File: config.mk
export PLATFORM = asap7
export DESIGN_NAME = tlc_phase_scheduler
export DESIGN_NICKNAME = d
export VERILOG_FILES = /design/src/rtl/tlc_phase_scheduler.sv
export SDC_FILE = /design/constraint.sdc
export NUM_CORES = 1
export LEC_CHECK = 0
export ABC_AREA = 1
export BUFFER_PORTS_ARGS = -buffer_cell BUFx4_ASAP7_75t_R
export CAP_MARGIN = 30
export CORE_MARGIN = 1
export CORE_UTILIZATION = 47
export CORNER = BC
export DETAILED_ROUTE_END_ITERATION = 8
export PLACE_DENSITY_LB_ADDON = 0.3
export SYNTH_ARGS = -nofsm -noshare
export SYNTH_HDL_FRONTEND = slang
export SYNTH_SLANG_ARGS = --single-unit
export TNS_END_PERCENT = 50
File: constraint.sdc
# times in ps, capacitances in fF
create_clock -name clk -period 600 [get_ports clk]
set_input_delay 120 -clock clk [delete_from_list [all_inputs] [get_ports clk]]
set_output_delay 120 -clock clk [all_outputs]
set_load 1 [all_outputs]
File: src/rtl/tlc_phase_scheduler.sv
// rtl/tlc_phase_scheduler.sv - 4-way right-of-way scheduler
// Round-robin service with emergency preemption; sequences GREEN/YELLOW/ALLRED timing.
module tlc_phase_scheduler #(
   parameter int MIN_GREEN = 4,
   parameter int MAX_GREEN = 12,
   parameter int YELLOW_T  = 3,
   parameter int ALLRED_T  = 1,
   parameter int CNT_W     = 5
) (
   input  logic       clk,
   input  logic       rst,
   input  logic [3:0] req,
   input  logic [3:0] emergency,
   input  logic [3:0] jam,
   input  logic [3:0] empty,
   output logic [3:0] grant,
   output logic [1:0] phase,
   output logic       preempt,
   output logic       busy
);

   typedef enum logic [1:0] {
      S_IDLE   = 2'b00,
      S_GREEN  = 2'b01,
      S_YELLOW = 2'b10,
      S_ALLRED = 2'b11
   } state_t;

   localparam logic [CNT_W-1:0] ONE_C = CNT_W'(1);
   localparam logic [CNT_W-1:0] MIN_C = CNT_W'(MIN_GREEN);
   localparam logic [CNT_W-1:0] MAX_C = CNT_W'(MAX_GREEN);
   localparam logic [CNT_W-1:0] YEL_C = CNT_W'(YELLOW_T);
   localparam logic [CNT_W-1:0] AR_C  = CNT_W'(ALLRED_T);

   state_t           state_q, state_d;
   logic [3:0]       grant_q, grant_d;
   logic [3:0]       pend_q, pend_d;
   logic [3:0]       epend_q, epend_d;
   logic [CNT_W-1:0] timer_q, timer_d;
   logic [1:0]       rr_q, rr_d;
   logic             preempt_q, preempt_d;
   logic             busy_q, busy_d;

   logic [1:0]       win_idx;
   logic [1:0]       cand;
   logic             win_any;
   logic [3:0]       others;
   logic [3:0]       consume;
   logic             go_green;
   logic             to_yellow;

   assign grant   = grant_q;
   assign phase   = state_q;
   assign preempt = preempt_q;
   assign busy    = busy_q;

   // Emergencies win by lowest index; otherwise search starts just after the last served approach.
   always_comb begin
      win_idx = 2'd0;
      cand    = 2'd0;
      win_any = |(pend_q | epend_q);
      if (|epend_q) begin
         for (int k = 3; k >= 0; k--) begin
            if (epend_q[k]) win_idx = 2'(k);
         end
      end else begin
         for (int i = 4; i >= 1; i--) begin
            cand = rr_q + 2'(i);
            if (pend_q[cand]) win_idx = cand;
         end
      end
   end

   always_comb begin
      state_d   = state_q;
      grant_d   = grant_q;
      timer_d   = timer_q;
      rr_d      = rr_q;
      preempt_d = 1'b0;
      go_green  = 1'b0;
      to_yellow = 1'b0;
      consume   = 4'b0000;
      others    = (pend_q | epend_q) & ~grant_q;
      case (state_q)
         S_IDLE: go_green = win_any;
         S_GREEN: begin
            consume = grant_q;
            if (timer_q != MAX_C) timer_d = timer_q + ONE_C;
            if (|((emergency | epend_q) & grant_q)) begin
               to_yellow = 1'b0;
            end else if (|(epend_q & ~grant_q)) begin
               to_yellow = 1'b1;
               preempt_d = 1'b1;
            end else if (timer_q >= MIN_C &&
                         ((|(empty & grant_q)) || (others != 4'b0000 && !(|(jam & grant_q))))) begin
               to_yellow = 1'b1;
            end else if (timer_q >= MAX_C && others != 4'b0000) begin
               to_yellow = 1'b1;
            end
            if (to_yellow) begin
               state_d = S_YELLOW;
               timer_d = ONE_C;
            end
         end
         S_YELLOW: begin
            if (timer_q >= YEL_C) begin
               state_d = S_ALLRED;
               grant_d = 4'b0000;
               timer_d = ONE_C;
            end else begin
               timer_d = timer_q + ONE_C;
            end
         end
         S_ALLRED: begin
            if (timer_q >= AR_C) begin
               if (win_any) begin
                  go_green = 1'b1;
               end else begin
                  state_d = S_IDLE;
                  timer_d = '0;
               end
            end else begin
               timer_d = timer_q + ONE_C;
            end
         end
         default: state_d = S_IDLE;
      endcase
      // Entering green consumes the winner's request, including one arriving this same cycle.
      if (go_green) begin
         state_d = S_GREEN;
         grant_d = 4'b0001 << win_idx;
         rr_d    = win_idx;
         timer_d = ONE_C;
         consume = 4'b0001 << win_idx;
      end
      pend_d  = (pend_q | req | jam) & ~empty & ~consume;
      epend_d = (epend_q | emergency) & ~empty & ~consume;
      busy_d  = (state_d != S_IDLE);
   end

   always_ff @(posedge clk) begin
      if (rst) begin
         state_q   <= S_IDLE;
         grant_q   <= 4'b0000;
         pend_q    <= 4'b0000;
         epend_q   <= 4'b0000;
         timer_q   <= '0;
         rr_q      <= 2'd3;
         preempt_q <= 1'b0;
         busy_q    <= 1'b0;
      end else begin
         state_q   <= state_d;
         grant_q   <= grant_d;
         pend_q    <= pend_d;
         epend_q   <= epend_d;
         timer_q   <= timer_d;
         rr_q      <= rr_d;
         preempt_q <= preempt_d;
         busy_q    <= busy_d;
      end
   end

endmodule

==> metrics.txt <==
vias in the first global route=2,145; WHS=53.5 ps; DRC errors left=0; drt pass-1 iters=2; TritonCTS clock tree=built; Layout area overhead=13.5%; synth top area cells=DFFHQNx1 22%, NOR2x1 12%, NAND2x1 10%; Seq/Total Area, Yosys=22.1%; clock share of power=8.6%; die area=101 sq um; HP Class=reg -> reg; Final Hold Vio Count=0; adder-cell share of the synthesized area=0%; # IOs=26; cell-internal power=0.000213 W; path type of the worst setup path=reg -> out; DR vias=2,243; worst-margin pin slew=96.9 ps; Synth Cell Area=30.4 sq um; Die X=10.0 um; total power=0.000440 W; post-cts hold buffer count=0; Worst Skew=3.15 ps; antenna viol nets, final=0; CTS Sinks=23; Slowest-stage cell, CP=DFFHQNx1; Clock transition at path regs=31 ps; max_slew headroom=69.7%; Sw Share=51.5%; XOR/XNOR share of the synthesized area=2.69%; Peak VDD IR=2.20 mV; # nets final=320; DIE HEIGHT=10.0 um; PortBufs=25; wirelength, routed=602 um; Worst-Skew Late Latency=37 ps; setup_tns=0 ps; Synth area leader=DFFHQNx1; area fraction in compound gates after synthesis=28.3%; Final WS setup=326 ps; Num CTS Buffers=3; Leakage=21.3 nW; first-pass GRT wire length=986 um; DR vias/cell=6.25; grt ovf=0; root buf cell=BUFx2; post-CTS sizing=0; core area=62.6 sq um; largest net degree at the start of global routing=14; Final GP Congestion=0.564; final setup violation count=0; Mapped Cells=278; Largest stage delay, worst path=62 ps; fillers=359; Cell Chain, Critical Path=INVx1, BUFx4; pwr dens=12,800 nW/um^2; Worst Path Buf+Inv=2; combinational family with the most area after synthesis=simple AND/OR/NAND/NOR gates; YS warnings=1; RSZ-0062 raised after global routing=no; Critical Path End Type=primary output; final critical-path required period=274 ps; # H-tree levels=1; sequential power share=26.3%; design area=34.5 sq um; dpl hpwl=503 um; # diodes=0; Max clock buf depth=2; post-CTS repair timing setup buffer count=0; Rows=29; synth unique cells=30; WL/cell=1.68 um; dpl cell area=34.1 sq um; final period utilization=45.7%; worst slack, placed=315 ps; most common cell after layout, fill and taps aside=INVx1; critical path data arrival time=154 ps; family with the most delay on the worst path=flip-flops; share of layout cells above drive strength 1=25.2%; sw power=0.000227 W; syn_nets=296; CP required=480 ps; Avg Inst Size Synth=0.109 sq um; fmax=3.64 GHz; Simple-Gate Fraction of Synth Area=36.5%; status=finished clean; CP max FO=7; final slew viol count=0; commonest non-fill, non-tap cells in the layout=45 x INVx1, 41 x NOR2x1, 36 x NAND2x1; Starting Density=48.6%; crit path launch type=flip-flop; Seq cells post-synth=23; gr usage total=7.74%; MaxCap Viol Count=0; Combinational Power Share=65.1%; Initial DRC Count=27; top-area cell type share of the netlist area=22.1%
-- synth_stat cells --
library cell / count
XOR2x1: 1
AOI21x1: 19
OAI21x1: 24
BUFx4f: 1
AND2x2: 12
AOI22x1: 4
BUFx3: 2
BUFx6f: 1
INVx1: 45
OAI22x1: 6
OR4x1: 1
NAND3x2: 1
NAND2x1: 36
NAND2x2: 6
NAND3x1: 1
NOR2x2: 2
BUFx2: 2
OA21x2: 7
NOR3x1: 5
AO21x1: 11
INVx2: 9
OA211x2: 4
DFFHQNx1: 23
INVx3: 1
XNOR2x2: 1
XOR2x2: 3
OR2x2: 1
NOR2x1: 41
AND4x1: 1
AND3x1: 7
-- per-stage QoR --
stage	cells	utilization, %
after floorplan	278	-
after global placement	355	54.4
after detailed placement	355	54.4
after CTS	359	55.1
after global routing	359	55.1
final	359	55.1
-- area by class of cell --
class	count	area (sq um)	share of cell area (%)
repair buffers	25	2.55	7.39
flip-flops and latches	23	6.71	19.4
clock buffers	4	0.452	1.31
well taps	58	1.69	4.90
multi-input cells	194	20.5	59.5
inverters	55	2.57	7.44
-- power groups by stage --
stage               Combinational [W]  Clock (W)  Sequential, W
floorplan                    0.000265          0       0.000104
global route                 0.000300  0.0000394       0.000117
global placement             0.000285          0       0.000118
finish                       0.000286  0.0000379       0.000116
CTS                          0.000287  0.0000378       0.000116
detailed placement           0.000286          0       0.000118
-- logic make-up after synthesis --
| logic type | Yosys count |
|---|---|
| AND/OR/NAND/NOR | 114 |
| buffers and inverters | 61 |
| XOR/XNOR | 5 |
| AO/OA/AOI/OAI | 75 |
| flip-flops | 23 |
-- final timing paths --
check	from	to	slack, ps	cells past startpoint
max	phase[1]	phase[1]	326	2
min	timer_q[1]	timer_q[1]	53	3
max reg2reg	rr_q[0]	epend_q[0]	330	12
min reg2reg	timer_q[1]	timer_q[1]	53	3
-- layer usage --
layer  up-vias  track usage, %  routed length (um)
M1         923               -                   -
M6           0               0                   0
M7           -               0                   0
M5           0            2.00                  15
M2        1204            18.1                 246
M4          13            1.71                  51
M3         103            15.5                 289
-- state kept, by name, summed over array words and instances (netlist names) --
signal   cells
busy         1
epend_q      4
grant        4
pend_q       4
phase        2
preempt      1
rr_q         2
timer_q      5
-- worst reg2reg max path, stage by stage, from the launching register on --
cell and delay (ps):
DFFHQNx1 78, INVx2 30, NOR2x1 18, NOR2x1 14, NOR2x1 13, NOR2x2 14, OA21x2 23, INVx2 6
AOI21x1 17, NOR2x2 17, NAND2x2 15, NAND2x2 10, NOR2x1 8
Note: power is estimated with default switching activity, not from simulation.
